### config.mk
export PLATFORM = asap7
export DESIGN_NAME = pc_sequencer
export DESIGN_NICKNAME = d
export VERILOG_FILES = /design/src/rtl/pc_sequencer.sv
export SDC_FILE = /design/constraint.sdc
export NUM_CORES = 1
export LEC_CHECK = 0
export BUFFER_PORTS_ARGS = -buffer_cell BUFx4_ASAP7_75t_R
export CORE_MARGIN = 2.5
export CORE_UTILIZATION = 48
export CORNER = BC
export DETAILED_ROUTE_END_ITERATION = 8
export PLACE_DENSITY = 0.83
export SLEW_MARGIN = 15
export SYNTH_ARGS = -nofsm -noshare
export SYNTH_HDL_FRONTEND = slang
export SYNTH_SLANG_ARGS = --single-unit
### constraint.sdc
# times in ps, capacitances in fF
create_clock -name clk -period 202 [get_ports clk]
set_clock_uncertainty 5 [all_clocks]
set_input_delay 30.3 -clock clk [delete_from_list [all_inputs] [get_ports clk]]
set_output_delay 30.3 -clock clk [all_outputs]
set_load 0.5 [all_outputs]
### src/rtl/pc_sequencer.sv
// Multi-cycle program-counter sequencer: fetches over a req/ack handshake,
// holds the instruction through execute, then applies the branch decision.
module pc_sequencer #(
  parameter logic [31:0] RESET_PC = 32'h0000_0000,
  parameter int          MAX_WAIT = 16
) (
  input  logic        clk,
  input  logic        reset,
  output logic        imem_req,
  output logic [31:0] imem_addr,
  input  logic        imem_ack,
  input  logic [31:0] imem_rdata,
  output logic [31:0] instr,
  output logic        instr_valid,
  input  logic        exec_done,
  input  logic        branch_taken,
  input  logic [31:0] branch_target,
  input  logic        halt,
  output logic [31:0] pc,
  output logic [15:0] retire_count,
  output logic        halted,
  output logic        fetch_timeout
);

  typedef enum logic [2:0] {
    IDLE,
    FETCH,
    EXEC,
    HALT,
    ERROR
  } state_t;

  localparam logic [7:0] WAIT_LAST = 8'(MAX_WAIT - 1);

  state_t      state;
  logic [7:0]  wait_count;

  // HALT and ERROR are terminal: only reset brings the sequencer back.
  always_ff @(posedge clk or posedge reset) begin
    if (reset) begin
      state        <= IDLE;
      pc           <= RESET_PC;
      instr        <= 32'h0000_0000;
      retire_count <= 16'h0000;
      wait_count   <= 8'h00;
    end else begin
      case (state)
        IDLE: state <= FETCH;
        FETCH: begin
          if (imem_ack) begin
            instr      <= imem_rdata;
            wait_count <= 8'h00;
            state      <= EXEC;
          end else begin
            wait_count <= wait_count + 8'd1;
            if (wait_count == WAIT_LAST) state <= ERROR;
          end
        end
        EXEC: begin
          if (exec_done) begin
            if (halt) begin
              state <= HALT;
            end else begin
              pc           <= branch_taken ? (branch_target & 32'hFFFF_FFFC)
                                           : pc + 32'd4;
              retire_count <= retire_count + 16'd1;
              state        <= FETCH;
            end
          end
        end
        default: state <= state;
      endcase
    end
  end

  assign imem_req      = (state == FETCH);
  assign imem_addr     = pc;
  assign instr_valid   = (state == EXEC);
  assign halted        = (state == HALT);
  assign fetch_timeout = (state == ERROR);

endmodule

### asap7_excerpts/config.mk
# Excerpt of asap7/config.mk
# The design's config.mk overrides what is set with ?=.
export DONT_USE_CELLS          = *x1p*_ASAP7* *xp*_ASAP7*
export DONT_USE_CELLS          += SDF* ICG*
export MIN_ROUTING_LAYER       ?= M2
export MIN_CLK_ROUTING_LAYER   ?= M4
export MAX_ROUTING_LAYER       ?= M7
### asap7_excerpts/tech.lef
# Excerpt of asap7/lef/asap7_tech_1x_201209.lef
LAYER M2
  TYPE ROUTING ;
  DIRECTION HORIZONTAL ;
  WIDTH 0.018 ;
  PITCH 0.045 0.036 ;
END M2
LAYER M3
  TYPE ROUTING ;
  DIRECTION VERTICAL ;
  PITCH 0.036 ;
  WIDTH 0.018 ;
END M3
LAYER M4
  TYPE ROUTING ;
  DIRECTION HORIZONTAL ;
  PITCH 0.048 ;
  WIDTH 0.024 ;
END M4
LAYER M5
  TYPE ROUTING ;
  DIRECTION VERTICAL ;
  PITCH 0.048 ;
  WIDTH 0.024 ;
END M5
LAYER M6
  TYPE ROUTING ;
  DIRECTION HORIZONTAL ;
  PITCH 0.064 ;
  WIDTH 0.032 ;
END M6
LAYER M7
  TYPE ROUTING ;
  DIRECTION VERTICAL ;
  PITCH 0.064 ;
  WIDTH 0.032 ;
  TYPE ROUTING ;
  DIRECTION VERTICAL ;
END M7
# Excerpt of asap7/lef/asap7sc7p5t_28_R_1x_220121a.lef
SITE asap7sc7p5t
  CLASS CORE ;
  SIZE 0.054 BY 0.270 ;
END asap7sc7p5t
### asap7_excerpts/setRC.tcl
# Excerpt of asap7/setRC.tcl
# Resistance in kohm and capacitance in fF, per um of wire. Final timing uses extracted values instead.
set_layer_rc -layer M2 -resistance 4.62311E-02 -capacitance 1.84542E-01
set_layer_rc -layer M3 -resistance 3.63251E-02 -capacitance 1.53955E-01
set_layer_rc -layer M4 -resistance 2.03083E-02 -capacitance 1.89434E-01
set_layer_rc -layer M5 -resistance 1.93005E-02 -capacitance 1.71593E-01
set_layer_rc -layer M6 -resistance 1.18619E-02 -capacitance 1.76146E-01
set_layer_rc -layer M7 -resistance 1.25311E-02 -capacitance 1.47030E-01
set_wire_rc -signal -resistance 3.23151E-02 -capacitance 1.73323E-01
set_wire_rc -clock -resistance 5.13971E-02 -capacitance 1.44549E-01
### asap7_excerpts/cells.lib
/* Excerpt of the cell library that the flow read, with its values unchanged. Cells: for some kinds
   of gate, the type with the most total area after synthesis of run 1. Some cells of the worst
   setup path after synthesis of run 1 are included. Some of that path's arcs have their delay
   table, in full. Further tables are examples, with their first few index points only. All files
   have the units and conditions of the first. Everything else is left out. */
/* asap7/lib/NLDM/asap7sc7p5t_INVBUF_RVT_FF_nldm_220122.lib.gz */
library (asap7sc7p5t_INVBUF_RVT_FF_nldm_211120) {
  delay_model : table_lookup;
  capacitive_load_unit (1,ff);
  leakage_power_unit : "1pW";
  time_unit : "1ps";
  voltage_unit : "1V";
  nom_temperature : 0;
  nom_voltage : 0.77;
  operating_conditions (PVT_0P77V_0C) {
    process : 1;
    temperature : 0;
    voltage : 0.77;
  }
  lu_table_template (delay_template_7x7_x1) {
    variable_1 : input_net_transition;
    variable_2 : total_output_net_capacitance;
  }
  cell (BUFx2_ASAP7_75t_R) {
    area : 0.0729;
    leakage_power () {
      value : 86.9786;
    }
    pin (Y) {
      direction : output;
      function : "A";
    }
    pin (A) {
      direction : input;
      capacitance : 0.577042;
      rise_capacitance : 0.577042;
      fall_capacitance : 0.576706;
    }
  }
  cell (BUFx6f_ASAP7_75t_R) {
    area : 0.1458;
    pin (Y) {
      direction : output;
      function : "A";
      timing () {
        related_pin : "A";
        timing_sense : positive_unate;
        timing_type : combinational;
        cell_fall (delay_template_7x7_x1) {
          index_1 ("5, 10, 20, 40, 80, 160, 320");
          index_2 ("2.88, 5.76, 11.52, 23.04, 46.08, 92.16, 184.32");
          values ( \
            "11.6621, 13.293, 16.0337, 20.8956, 30.1405, 48.369, 84.7359", \
            "13.3651, 14.9841, 17.745, 22.5971, 31.841, 50.0699, 86.4332", \
            "16.4406, 18.0847, 20.795, 25.6444, 34.9128, 53.1437, 89.5148", \
            "20.8547, 22.59, 25.426, 30.38, 39.6808, 57.9089, 94.2168", \
            "27.0463, 28.9333, 31.9833, 37.1106, 46.4456, 64.7215, 101.006", \
            "35.7222, 37.8226, 41.1084, 46.4533, 55.8543, 74.0139, 110.301", \
            "48.2373, 50.5824, 54.2681, 60.1279, 69.7688, 87.9994, 124.265" \
          );
        }
      }
    }
    pin (A) {
      direction : input;
      capacitance : 1.33316;
      rise_capacitance : 1.33316;
      fall_capacitance : 1.32962;
    }
  }
  cell (INVx1_ASAP7_75t_R) {
    area : 0.04374;
    leakage_power () {
      value : 32.6162;
    }
    pin (Y) {
      direction : output;
      function : "!A";
    }
    pin (A) {
      direction : input;
      capacitance : 0.683716;
      rise_capacitance : 0.683678;
      fall_capacitance : 0.683716;
    }
  }
}
/* asap7/lib/NLDM/asap7sc7p5t_OA_RVT_FF_nldm_211120.lib.gz */
library (asap7sc7p5t_OA_RVT_FF_nldm_211120) {
  cell (OA21x2_ASAP7_75t_R) {
    area : 0.10206;
    leakage_power () {
      value : 118.393;
    }
    pin (Y) {
      direction : output;
      function : "(A1 * B) + (A2 * B)";
    }
    pin (A1) {
      direction : input;
      capacitance : 0.618357;
      rise_capacitance : 0.61012;
      fall_capacitance : 0.618357;
    }
    pin (A2) {
      direction : input;
      capacitance : 0.64849;
      rise_capacitance : 0.64849;
      fall_capacitance : 0.648421;
    }
    pin (B) {
      direction : input;
      capacitance : 0.636321;
      rise_capacitance : 0.636321;
      fall_capacitance : 0.629252;
    }
  }
}
/* asap7/lib/NLDM/asap7sc7p5t_SIMPLE_RVT_FF_nldm_211120.lib.gz */
library (asap7sc7p5t_SIMPLE_RVT_FF_nldm_250407) {
  lu_table_template (delay_template_7x7) {
    variable_1 : input_net_transition;
    variable_2 : total_output_net_capacitance;
  }
  cell (OR3x1_ASAP7_75t_R) {
    area : 0.08748;
    pin (Y) {
      direction : output;
      function : "(A) + (B) + (C)";
      timing () {
        related_pin : "B";
        timing_sense : positive_unate;
        timing_type : combinational;
        cell_fall (delay_template_7x7) {
          index_1 ("5, 10, 20, 40, 80, 160, 320");
          index_2 ("0.72, 1.44, 2.88, 5.76, 11.52, 23.04, 46.08");
          values ( \
            "19.2169, 21.7814, 26.0397, 33.4254, 47.1044, 73.8192, 127.044", \
            "20.2748, 22.8326, 27.0857, 34.4821, 48.1633, 74.8882, 128.115", \
            "22.4748, 25.0305, 29.2927, 36.6892, 50.3726, 77.0935, 130.352", \
            "25.9875, 28.6273, 33.0291, 40.5594, 54.3197, 81.0686, 134.302", \
            "31.447, 34.216, 38.7115, 46.3394, 60.2711, 87.1582, 140.417", \
            "40.3625, 43.3191, 47.9924, 55.8124, 69.782, 96.7108, 150.181", \
            "54.7927, 58.0733, 63.2417, 71.4313, 85.6963, 112.686, 165.906" \
          );
        }
      }
    }
    pin (A) {
      direction : input;
      capacitance : 0.653695;
      rise_capacitance : 0.653695;
      fall_capacitance : 0.652467;
    }
    pin (B) {
      direction : input;
      capacitance : 0.613187;
      rise_capacitance : 0.60146;
      fall_capacitance : 0.613187;
    }
    pin (C) {
      direction : input;
      capacitance : 0.646268;
      rise_capacitance : 0.633163;
      fall_capacitance : 0.646268;
    }
  }
}
/* asap7/lib/NLDM/asap7sc7p5t_SEQ_RVT_FF_nldm_220123.lib */
library (asap7sc7p5t_SEQ_RVT_FF_nldm_220123) {
  power_lut_template (passive_power_template_7x1) {
    variable_1 : input_transition_time;
  }
  cell (DFFASRHQNx1_ASAP7_75t_R) {
    area : 0.37908;
    leakage_power () {
      value : 190.671;
    }
    pin (QN) {
      direction : output;
      function : "IQN";
    }
    pin (CLK) {
      direction : input;
      capacitance : 0.503152;
      rise_capacitance : 0.503152;
      fall_capacitance : 0.502958;
      internal_power () {
        when : "(!D * !RESETN * !SETN * !QN)";
        rise_power (passive_power_template_7x1) {
          index_1 ("5, 10, 20");
          values ( \
            "0.3345, 0.32966, 0.324972" \
          );
        }
      }
    }
    pin (D) {
      direction : input;
      capacitance : 0.623429;
      rise_capacitance : 0.623429;
      fall_capacitance : 0.620511;
    }
    pin (RESETN) {
      direction : input;
      capacitance : 0.802909;
      rise_capacitance : 0.802909;
      fall_capacitance : 0.800303;
    }
    pin (SETN) {
      direction : input;
      capacitance : 1.16446;
      rise_capacitance : 1.16211;
      fall_capacitance : 1.16446;
    }
    ff (IQN,IQNN) {
      clear : "!SETN";
      clocked_on : "CLK";
      next_state : "!D";
      preset : "!RESETN";
    }
  }
}
# Word-level counts from Yosys, hierarchy flattened
# Cells that the tools add are included.
[op_classes]
n_addsub = 3
mul = 0
n_div = 0
order_cmp = 0
n_eq_ne = 7
shift = 0
muxes = 7
bitwise = 1
reduce_logical = 5
[op_table]
columns = ["cell", "count"]
rows = [
  ["adder 32 x 3 -> 32 bit (second input constant)", 1],
  ["2-to-1 mux 32 bit", 1],
  ["adder 16 x 1 -> 16 bit (second input constant)", 1],
  ["2-to-1 mux 3 bit", 3],
  ["one-hot mux 3 bit (3 select lines)", 1],
  ["adder 8 x 1 -> 8 bit (second input constant)", 1],
  ["== test 8 x 4 -> 1 bit (second input constant)", 1],
  ["2-to-1 mux 8 bit", 1],
  ["== test 3 x 2 -> 1 bit (second input constant)", 2],
  ["AND reduction 3 bit", 2],
  ["== test 3 x 1 -> 1 bit (second input constant)", 1],
  ["== test 3 bit (second input constant)", 1],
  ["zero test 3 bit", 1],
  ["!= test 3 x 1 -> 1 bit (second input constant)", 1],
  ["nonzero test 3 bit", 1],
  ["2-to-1 mux 2 bit", 1],
  ["!= test 2 x 1 -> 1 bit (second input constant)", 1],
  ["AND reduction 2 bit", 1],
  ["inverter 1 bit", 1],
]
[word_totals]
reg_bits = 91
latchBits = 0
ram_bits = 0
romBits = 0
output_inout_bits = 116
wordCells = 28
n_memories = 0

# Longest topological paths before layout
# Gate-level depths: netlist of run 1.
[depth]
depth_word = 4
mapped_depth = 7
depth_no_buf = 5

# Worst setup path after synthesis of run 1
# OpenSTA, ideal clock, no wires.
[synth_path]
path_kind = "reg2reg"
start = "register pc[11], in the netlist imem_addr[11]"
end = "register pc[22], in the netlist imem_addr[22]"
t_arrival_ps = 209.6
required_time_ps = 191.1
path_slack_ps = -18.6
path_stages_with_launch = 8
path_buffers = 2
synth_period_minus_slack_ps = 220.6
cell_sequence = "DFFASRHQNx1 -> BUFx6f -> OR3x2 -> OR3x1 -> BUFx6f -> OR3x2 -> OR5x1 -> OA211x2"
[synth_via]
elab_chain_len = 2
[synth_lines]
columns = ["item", "line_no", "rtl"]
rows = [
  ["from (decl)", "19", "output logic [31:0] pc,"],
  ["from (signal assigned)", "64", "pc <= branch_taken ? (branch_target & 32'hFFFF_FFFC)"],
  ["adder 32 x 3 -> 32 bit", "65", ": pc + 32'd4;"],
  ["2-to-1 mux 32 bit", "64", ""],
]
# Every way passes these cells.
# A chain may end at the register's enable or synchronous reset.

# Worst setup path after layout of run 1
[layout_path]
start = "register state[2]"
end = "register retire_count[12]"
[layout_via]
elab_chain_len = 2
[layout_lines]
columns = ["item", "line_no", "rtl"]
rows = [
  ["from (decl)", "35", "state_t state;"],
  ["from (signal assigned)", "71", "default: state <= state;"],
  ["== test 3 x 2 -> 1 bit", "47", "case (state)"],
  ["AND reduction 3 bit (no line)", "n/a", ""],
  ["to (signal assigned)", "66", "retire_count <= retire_count + 16'd1;"],
  ["to (decl)", "20", "output logic [15:0] retire_count,"],
]
# Every way passes these cells.

# Use of the excerpt's cells after synthesis of run 1
[synth_cells_by_type]
columns = ["lib_cell", "count", "total_area_um2"]
rows = [
  ["DFFASRHQNx1", 89, 33.738],
  ["OA21x2", 47, 4.797],
  ["BUFx2", 62, 4.520],
  ["INVx1", 95, 4.155],
  ["OR3x1", 34, 2.974],
  ["BUFx6f", 2, 0.292],
  ["types not in the excerpt (27)", 227, 23.795],
  ["total", 556, 74.271],
]

# Slew, load and delay along the worst setup path after synthesis of run 1
# OpenSTA, ideal clock, no wires.
[synth_launch]
path_kind = "reg2reg"
launch_clk_at_ps = 0.0
[synth_path_arcs]
columns = ["lib_cell", "arc", "edge_in_out", "in_slew_ps", "load_cap_fF", "arc_delay_ps", "t_out_ps"]
rows = [
  ["DFFASRHQNx1", "CLK to QN", "rise to fall", 0.0, 1.33, 38.3, 38.3],
  ["BUFx6f", "A to Y", "fall to fall", 18.3, 6.14, 17.7, 56.1],
  ["OR3x2", "A to Y", "fall to fall", 8.9, 4.12, 28.6, 84.7],
  ["OR3x1", "B to Y", "fall to fall", 17.2, 1.33, 24.0, 108.7],
  ["BUFx6f", "A to Y", "fall to fall", 11.6, 6.59, 15.9, 124.6],
  ["OR3x2", "A to Y", "fall to fall", 9.1, 3.48, 27.6, 152.2],
  ["OR5x1", "E to Y", "fall to fall", 15.4, 0.43, 31.9, 184.1],
  ["OA211x2", "B to Y", "fall to fall", 10.1, 0.62, 25.5, 209.6],
]
[synth_path_end]
t_arrival_ps = 209.6
required_time_ps = 191.1
path_slack_ps = -18.6

==> impl_results.md, run 1 <==
* Outcome: complete, but fails checks
* Violated checks: negative setup slack
* Setup Viol. Count Final at 15
* Area leader, netlist: DFFASRHQNx1
* Grt ovf at 0
* CP Class: register to register
* M4 routed WL at 369 um
* Clock Latency Late Sink at 49 ps
* Yosys reg bits at 89
* DRC at 0
* CTS tree: built
* Pwr/cell area at 31360 nW/um2
* Critical path arrival at 242 ps
* ANT nets after route at 0
* Worst hold margin at 2.669 ps
* CP max FO at 5
* First-pass GRT wire length at 3123 um
* Final Wtd Congestion at 0.5756
* Total CTS buffers at 9
* Post-synthesis cell area at 74.27 um2
* Final setup slack of the worst path at -9.716 ps
* Unrepaired setup endpoints after global routing: true
* Post-route cell area at 106.4 um2
* Max-Cap Viols at 0
* Wire per inst at 2.129 um
* Vias in the first global route at 6002
* Boundary pin count at 186
* Static Leak at 60.62 nW
* PortBufs at 179
* Placed insts at 912
* Clk sinks at 89
* Share of cells above drive strength 1 at 45.74%
* CP max stage cell: OR5x2
* Total Nets Final at 957
* Htree depth at 3
* Core area at 150.2 um2
* Total wire length at 2091 um
* Part of the cycle the worst path needs at 104.8%
* Clk buf depth at 2
* Required @ worst endpoint at 232 ps
* DPL Wire Length at 1630 um
* Post-route insts no fill at 982
* Slew Viols, Final at 0
* Die X at 17.44 um
* Top-area cell type share of the netlist area at 45.43%
* Final Hold Vio Count at 0
* Layout area overhead at 43.28%
* Largest net degree at the start of global routing at 39
* Setup TNS at -79.58 ps
* Mean post-synth cell area at 0.1336 um2
* Startpoint Class: register
* Seq/Total Area, Yosys at 45.43%
* Hold Crit Class: primary input to register
* Starting DRT DRC Count at 106
* Max Freq at 4723 MHz
* Placed Instance Area at 100.2 um2
* M3 wire length at 969 um
* Slew @ Worst Pin at 74.05 ps
* Site Rows at 45
* DR pass1 iterations at 4
* Vias per cell at 6.605
* Rel. slew slack at 76.86%
* Worst stage delay on the critical path at 47 ps
* Die ar. at 304.1 um2
* Syn Inst Count at 556
* Synth cell types at 33
* Initial Utilization at 49.43%
* Diode count at 0
* Die Span Y at 17.44 um
* Worst Setup End Kind: register
* Peak supply drop at 8.481 mV
* Root buffer cell: BUFx4
* Crit-path cells: INVx2 -> OR5x1 -> OR5x2 -> BUFx3 -> NOR3x1 -> OA21x2
* WL M2 at 645 um
* Total GRT Usage at 7.988%
* Via count at 6486
* Minimum clock period at 211.7 ps
* Clock transition at path regs at 19 ps
* Synth Warn # at 1
* Area contributors post-synth: DFFASRHQNx1 45%, OA21x2 6.5%, BUFx2 6.1%, INVx1 5.6%, NAND2x1 4.6%
-- sequential cells by signal (all words and copies together) (netlist names) --
signal	cells
imem_addr	30
instr	32
retire_count	16
state	3
wait_count	8
-- critical path, delay by kind of cell (launching register included) --
family,cells,cell delay [ps]
AND/OR/NAND/NOR,3,100
AO/OA/AOI/OAI,1,19
buffers and inverters,2,25
flip-flops,1,47
-- stage by stage --
step	setup WS [ps]	util (%)	power, mW
after floorplan	-18.59	-	2.111
after global placement	-18.10	66.70	2.870
after detailed placement	-18.13	66.70	2.895
after CTS	-8.263	70.18	3.310
after global routing	-15.35	70.83	3.454
final	-9.716	70.83	3.337
-- placed cells by master, fill, tap and decap left out, types with 3 or more instances in the layout --
cell and count:
AO21x1 33, OA211x2 4, AOI22x1 6, DFFASRHQNx1 89, AOI21x1 5, OR5x1 5, INVx1 90, TIELOx1 4
INVx3 4, TIEHIx1 89, XNOR2x2 11, OR3x2 5, BUFx2 41, OA21x2 47, BUFx4 187, OAI21x1 13
NAND2x1 38, AO32x1 9, AO22x1 18, AND2x2 10, INVx2 3, BUFx6f 12, OR4x1 14, NOR2x1 14
BUFx3 64, OR3x1 31, OR2x2 7, AND4x1 5, AND3x1 14
-- timing repair --
item | CTS | global route
endpoints found under the hold margin | 58 | 0
hold buffers | 38 | 0
endpoints found under the setup margin | 22 | 23
pin swaps | 12 | 11
gates resized for setup | 9 | 7
setup buffers | 9 | 7
-- routing by layer --
metal | global-route usage [%] | share of wire [%] | vias to the layer above
M1 | - | - | 2387
M2 | 15.45 | 31 | 3450
M5 | 2.538 | 5.1 | 0
M6 | 0 | 0 | 0
M4 | 5.695 | 18 | 105
M3 | 15.52 | 46 | 544
M7 | 0 | 0 | -
-- power by group --
part / switching, mW / total (mW) / leakage (nW) / internal, mW
clock: 0.230 / 0.369 / 1.08 / 0.139
sequential: 0.181 / 1.14 / 10.4 / 0.962
combinational: 0.708 / 1.83 / 49.1 / 1.12
-- final cells by class --
class / instances / area, um2
Clock buffer: 12 / 1.137
Timing Repair Buffer: 294 / 28.52
Multi-Input combinational cell: 305 / 31.73
Fill cell: 698 / 43.83
Inverter: 95 / 4.257
Tie cell: 93 / 4.068
Sequential cell: 89 / 33.74
Tap cell: 90 / 2.624
Clock inverter: 4 / 0.3499
-- synthesized netlist by cell type, drive strengths merged --
master,n
NOR2,15
OAI22,2
OR5,6
OA21,47
AOI22,6
AO22,18
OR3,36
AND5,2
OR4,16
AND2,10
AOI21,5
AO222,1
INV,95
OR2,8
OAI21,13
OA211,4
XNOR2,11
AO32,9
AOI211,1
BUF,65
AND3,14
AND4,5
DFFASRHQN,89
AO21,33
TIELO,1
XOR2,1
TIEHI,1
NAND2,39
NOR3,3
-- cells by family after synthesis --
family,Yosys count,synth area share (%)
and+or+nand+nor,154,19.24
other,2,0.1178
AOI/OAI and AO/OA,139,20.44
xor gates and xnor gates,12,2.591
DFF,89,45.43
buffers and inverters,160,12.19
-- path summary, 6_finish.rpt --
path,startpoint,end,slack [ps],cells after the start
worst min-delay path,imem_ack,wait_count[2],3,3
max in group asynchronous,reset,imem_addr[10],123,4
worst min register to register,retire_count[13],retire_count[13],39,1
min in group asynchronous,reset,instr[17],8,3
worst max-delay path,state[2],retire_count[12],-10,6
worst max register to register,state[2],retire_count[12],-10,6
Power figures use the tool's default switching activity.
==> inputs of run 2 (changes only) <==
- TNS_END_PERCENT: not set -> 5
==> run 2 against run 1 <==
Net effect:
- clock-buffer cell count rose by 1
- final area fell by 0.59%
- register-to-register slack got worse by 4 ps
- flip-flop and latch count did not move
- critical path type unchanged
- the run still ends with negative setup slack unresolved
- sequential share of layout area rose by 0.19 points
- sequential power barely moved
==> impl_results.md, run 2 (synthesis results as in run 1) <==
* CTS tree: built
* Final Hold Vio Count at 0 (unchanged)
* Hold Crit Class: primary input to register
* Startpoint Class: register
* Outcome: complete, but fails checks
* Total wire length at 2130 um (+1.9%)
* Largest register FFs at 32 (unchanged)
* Diode count at 0 (unchanged)
* Initial Utilization at 49.43% (unchanged)
* ANT nets after route at 0 (unchanged)
* Starting DRT DRC Count at 205 (+93%)
* Top delay family on crit path: simple AND/OR/NAND/NOR gates
* Static Leak at 59.97 nW (-1.1%)
* Clock Latency Late Sink at 49 ps (about the same)
* Htree depth at 3 (unchanged)
* DPL Wire Length at 1678 um (+3.0%)
* CP max FO at 6 (+1)
* Total Power at 3.367 mW (+0.90%)
* PortBufs at 179 (unchanged)
* Clk buf depth at 2 (unchanged)
* Crit-path cells: INVx1 -> OR5x1 -> OR5x2 -> OR3x1 -> XNOR2x2
* Part of the cycle the worst path needs at 106.6% (+1.8 points)
* Die X at 17.44 um (unchanged)
* Die ar. at 304.1 um2 (unchanged)
* DRC at 0 (unchanged)
* M3 wire length at 981 um (+1.2%)
* Via count at 6405 (-1.2%)
* Total GRT Usage at 8.415% (+0.43 points)
* Root buffer cell: BUFx4
* Commonest non-fill, non-tap cell in the layout: BUFx4
* Site Rows at 45 (unchanged)
* Total CTS buffers at 9 (unchanged)
* Pwr/cell area at 31830 nW/um2 (+1.5%)
* Wire per inst at 2.187 um (+2.7%)
* Clk sinks at 89 (unchanged)
* Clock transition at path regs at 21 ps (+2 ps)
* Final setup slack of the worst path at -13.43 ps (-3.712 ps)
* Layout area overhead at 42.44%
* Final Wtd Congestion at 0.5745 (-0.19%)
* Core area at 150.2 um2 (unchanged)
* Setup Viol. Count Final at 24 (+9)
* Violated checks: negative setup slack
* CP max stage cell: OR5x2
* First-pass GRT wire length at 3267 um (+4.6%)
* Minimum clock period at 215.4 ps (+3.712 ps)
* Total Nets Final at 949 (-0.84%)
* Grt ovf at 0 (unchanged)
* Die Span Y at 17.44 um (unchanged)
* Largest net degree at the start of global routing at 42 (+7.7%)
* Vias in the first global route at 6190 (+3.1%)
* Slew Viols, Final at 0 (unchanged)
* Max Freq at 4642 MHz (-1.7%)
* Most frequent cells in the layout: 186 x BUFx4, 92 x INVx1, 89 x DFFASRHQNx1, 89 x TIEHIx1, 55 x BUFx3
* Post-route cell area at 105.8 um2 (-0.59%)
* Required @ worst endpoint at 232 ps (about the same)
* M4 routed WL at 363 um (-1.6%)
* Vias per cell at 6.576 (-0.44%)
* Critical path arrival at 245 ps (+4 ps)
* CP Class: register to register
* Most flops, register: instr
* WL M2 at 651 um (+0.93%)
* Worst Setup End Kind: register
* Bufs and invs on worst path at 1 (-1)
* Max-Cap Viols at 0 (unchanged)
* Boundary pin count at 186 (unchanged)
* Peak supply drop at 7.764 mV (-8.5%)
* Worst stage delay on the critical path at 49 ps (+2 ps)
* Slew @ Worst Pin at 64.66 ps (-9.392 ps)
* Unrepaired setup endpoints after global routing: true
* Placed Instance Area at 100.5 um2 (+0.25%)
* Rel. slew slack at 79.80% (+2.9 points)
* DR pass1 iterations at 4 (unchanged)
* Share of cells above drive strength 1 at 44.46% (-1.3 points)
## run 2: what timing repair did
| item | 4_1_cts | 5_1_grt |
|---|---|---|
| hold buffers | 40 | 0 |
| gates resized for setup | 5 | 6 |
| setup endpoints to repair | 26 | 36 |
| setup buffers | 3 | 0 |
| hold endpoints to repair | 57 | 0 |
| pin swaps | 9 | 8 |
## run 2: worst paths after layout
path / from / end / slack [ps] / depth (start not counted)
worst max-delay path: state[2] / retire_count[15] / -13 / 5
worst min-delay path: branch_target[11] / imem_addr[11] / 3 / 4
worst max register to register: state[2] / retire_count[15] / -13 / 5
worst min register to register: imem_addr[25] / imem_addr[25] / 38 / 1
max in group asynchronous: reset / imem_addr[20] / 128 / 4
min in group asynchronous: reset / instr[20] / 4 / 3
## run 2: tightest hold or removal path, delay by kind of cell
kind	cells	cell delay, ps
compound gates	2	14
buf+inv	2	27
## run 2: routing by layer
metal | vias up | share of wire, % | global-route usage, %
M1 | 2372 | - | -
M2 | 3407 | 31 | 16.14
M3 | 512 | 46 | 16.32
M4 | 112 | 17 | 5.488
M5 | 2 | 6.3 | 3.402
M6 | 0 | 0 | 0
M7 | - | 0 | 0
## run 2: layout make-up
class / count / area (um2)
inverters: 95 / 4.214
flip-flops and latches: 89 / 33.74
fillers: 699 / 44.45
well taps: 90 / 2.624
repair buffers: 286 / 27.86
tie cells: 93 / 4.068
clock buffers: 13 / 1.575
multi-input cells: 305 / 31.45
clock inverters: 3 / 0.2624
## run 2: through the flow
| stage | TNS (ps) | setup slack (ps) | util [%] | hold WS [ps] | std cells |
|---|---|---|---|---|---|
| after global routing | -313.0 | -17.88 | 70.41 | 0.9515 | 974 |
| after detailed placement | -235.3 | -17.74 | 66.86 | 37.40 | 915 |
| final | -179.1 | -13.43 | 70.41 | 3.452 | 974 |
| after CTS | -138.6 | -13.44 | 70.26 | 1.918 | 974 |
| after floorplan | -180.5 | -18.59 | - | 26.84 | 647 |
| after global placement | -198.4 | -13.89 | 66.86 | 35.74 | 915 |
## run 2: where the power goes
| part | switching [mW] | internal [mW] |
|---|---|---|
| Sequential | 0.183 | 0.962 |
| Clock | 0.232 | 0.200 |
| Combinational | 0.702 | 1.09 |
| Total | 1.12 | 2.25 |
==> inputs of run 3 (changes only) <==
- CORE_UTILIZATION: 48 -> 50
- clock period: 202 -> 220 ps (I/O delays scaled with it)
==> run 3 against run 2 <==
Net effect:
- the run now ends clean
- final area decreased by 2.7%
- maximum frequency about the same
- worst hold slack got worse by 0.73 ps
- register-to-register slack improved by 18 ps
- die area decreased by 2.9%
==> impl_results.md, run 3 (synthesis results as in run 1) <==
* Outcome: complete, no violations
* Htree depth at 3 (unchanged)
* DPL Wire Length at 1612 um (-4.0%)
* DP Worst Slack at 0.5491 ps (+18.29 ps)
* Static Leak at 55.68 nW (-7.2%)
* Grt ovf at 0 (unchanged)
* Die ar. at 295.4 um2 (-2.9%)
* Layout area overhead at 38.63%
* Hold Crit Class: primary input to register
* Site Rows at 44 (-2.2%)
* R2R cell count at 6 (+1)
* Max Freq at 4644 MHz (about the same)
* Largest net degree at the start of global routing at 79 (+88%)
* Peak supply drop at 7.521 mV (-3.1%)
* Final Wtd Congestion at 0.5800 (+0.96%)
* CP max FO at 4 (-2)
* Total wire length at 2024 um (-5.0%)
* Initial Utilization at 51.68% (+2.3 points)
* Slew Viols, Final at 0 (unchanged)
* Total Nets Final at 926 (-2.4%)
* Vias in the first global route at 5914 (-4.5%)
* Boundary pin count at 186 (unchanged)
* Via count at 6244 (-2.5%)
* DR pass1 iterations at 4 (unchanged)
* Placed insts at 891 (-2.6%)
* Post-route cell area at 103.0 um2 (-2.7%)
* Share of cells above drive strength 1 at 42.86% (-1.6 points)
* Worst Setup End Kind: register
* Root buffer cell: BUFx4
* CP Class: register to register
* Required @ worst endpoint at 250 ps (+18 ps)
* Wire per inst at 2.133 um (-2.5%)
* First-pass GRT wire length at 3154 um (-3.5%)
* Final setup slack of the worst path at 4.690 ps (+18.12 ps)
* Diode count at 0 (unchanged)
* Hold path cells at 3 (-1)
* Die Span Y at 17.19 um (-1.4%)
* Startpoint Class: register
* Clk sinks at 89 (unchanged)
* M3 wire length at 928 um (-5.4%)
* ANT nets after route at 0 (unchanged)
* Pwr/cell area at 28920 nW/um2 (-9.1%)
* Starting DRT DRC Count at 141 (-31%)
* Max-Cap Viols at 0 (unchanged)
* Post-route insts no fill at 949 (-2.6%)
* PortBufs at 179 (unchanged)
* Critical path arrival at 246 ps (about the same)
* Rel. slew slack at 61.52% (-18 points)
* Placed Instance Area at 98.07 um2 (-2.4%)
* Clk buf depth at 2 (unchanged)
* Total CTS buffers at 9 (unchanged)
* Die X at 17.19 um (-1.4%)
* Clock transition at path regs at 22 ps (about the same)
* Largest register FFs at 32 (unchanged)
* Slew @ Worst Pin at 123.1 ps (+58.48 ps)
* Core Util, Final at 71.65% (+1.2 points)
* Clock Latency Late Sink at 50 ps (about the same)
* Minimum clock period at 215.3 ps (-0.1179 ps)
* M4 routed WL at 328 um (-9.6%)
* Final Hold Vio Count at 0 (unchanged)
* Most frequent cells in the layout: 188 x BUFx4, 92 x INVx1, 89 x DFFASRHQNx1, 89 x TIEHIx1, 47 x OA21x2
* Unrepaired setup endpoints after global routing: true
* Core area at 143.7 um2 (-4.4%)
* Setup Viol. Count Final at 0 (-100%)
* Total GRT Usage at 8.220% (-0.20 points)
* Part of the cycle the worst path needs at 97.87% (-8.8 points)
* CTS tree: built
* R2r setup slk at 5 ps (+18 ps)
* WL M2 at 630 um (-3.2%)
* Most flops, register: instr
* Worst hold margin at 2.719 ps (-0.7325 ps)
* Vias per cell at 6.580 (about the same)
* DRC at 0 (unchanged)
* Commonest non-fill, non-tap cell in the layout: BUFx4
==> run 3: metal layers <==
metal	global-route usage, %	share of wire (%)
M7	0	0
M6	0	0
M5	3.667	6.8
M4	5.687	16
M3	15.39	46
M2	15.82	31
==> run 3: per-stage QoR <==
step | TNS [ps] | power, mW
global placement | 0 | 2.596
CTS | 0 | 2.993
detailed placement | 0 | 2.619
global route | -0.3953 | 3.094
floorplan | -0.6424 | 1.937
finish | 0 | 2.978
==> run 3: layout make-up <==
class | count | area (um2)
Tie cell | 93 | 4.068
Clock buffer | 9 | 0.9185
Inverter | 95 | 4.199
Timing Repair Buffer | 263 | 25.21
Clock inverter | 7 | 0.8311
Sequential cell | 89 | 33.74
Fill cell | 687 | 40.74
Tap cell | 88 | 2.566
Multi-Input combinational cell | 305 | 31.43
==> run 3: report_power, final <==
group | internal [mW] | total [mW] | switching, mW
Combinational | 0.957 | 1.57 | 0.616
Sequential | 0.883 | 1.06 | 0.173
Clock | 0.120 | 0.348 | 0.228
==> run 3: repair_timing <==
item,CTS,global route
setup buffers,3,0
hold buffers,39,1
gates resized for setup,2,2
endpoints found under the setup margin,1,6
pin swaps,1,2
endpoints found under the hold margin,48,1
==> run 3: worst paths after layout <==
kind,start,end
min in group asynchronous,reset,instr[27]
max,retire_count[7],retire_count[12]
max in group asynchronous,reset,retire_count[10]
min,imem_ack,wait_count[2]
max reg2reg,retire_count[7],retire_count[12]
min reg2reg,imem_addr[14],imem_addr[14]
==> run 3: worst max-delay path: stages, from the launching register on <==
cell and delay, ps:
DFFASRHQNx1 49, OR4x1 28, OR3x1 23, OR5x1 43, BUFx3 21, NOR3x1 13
OA21x2 19
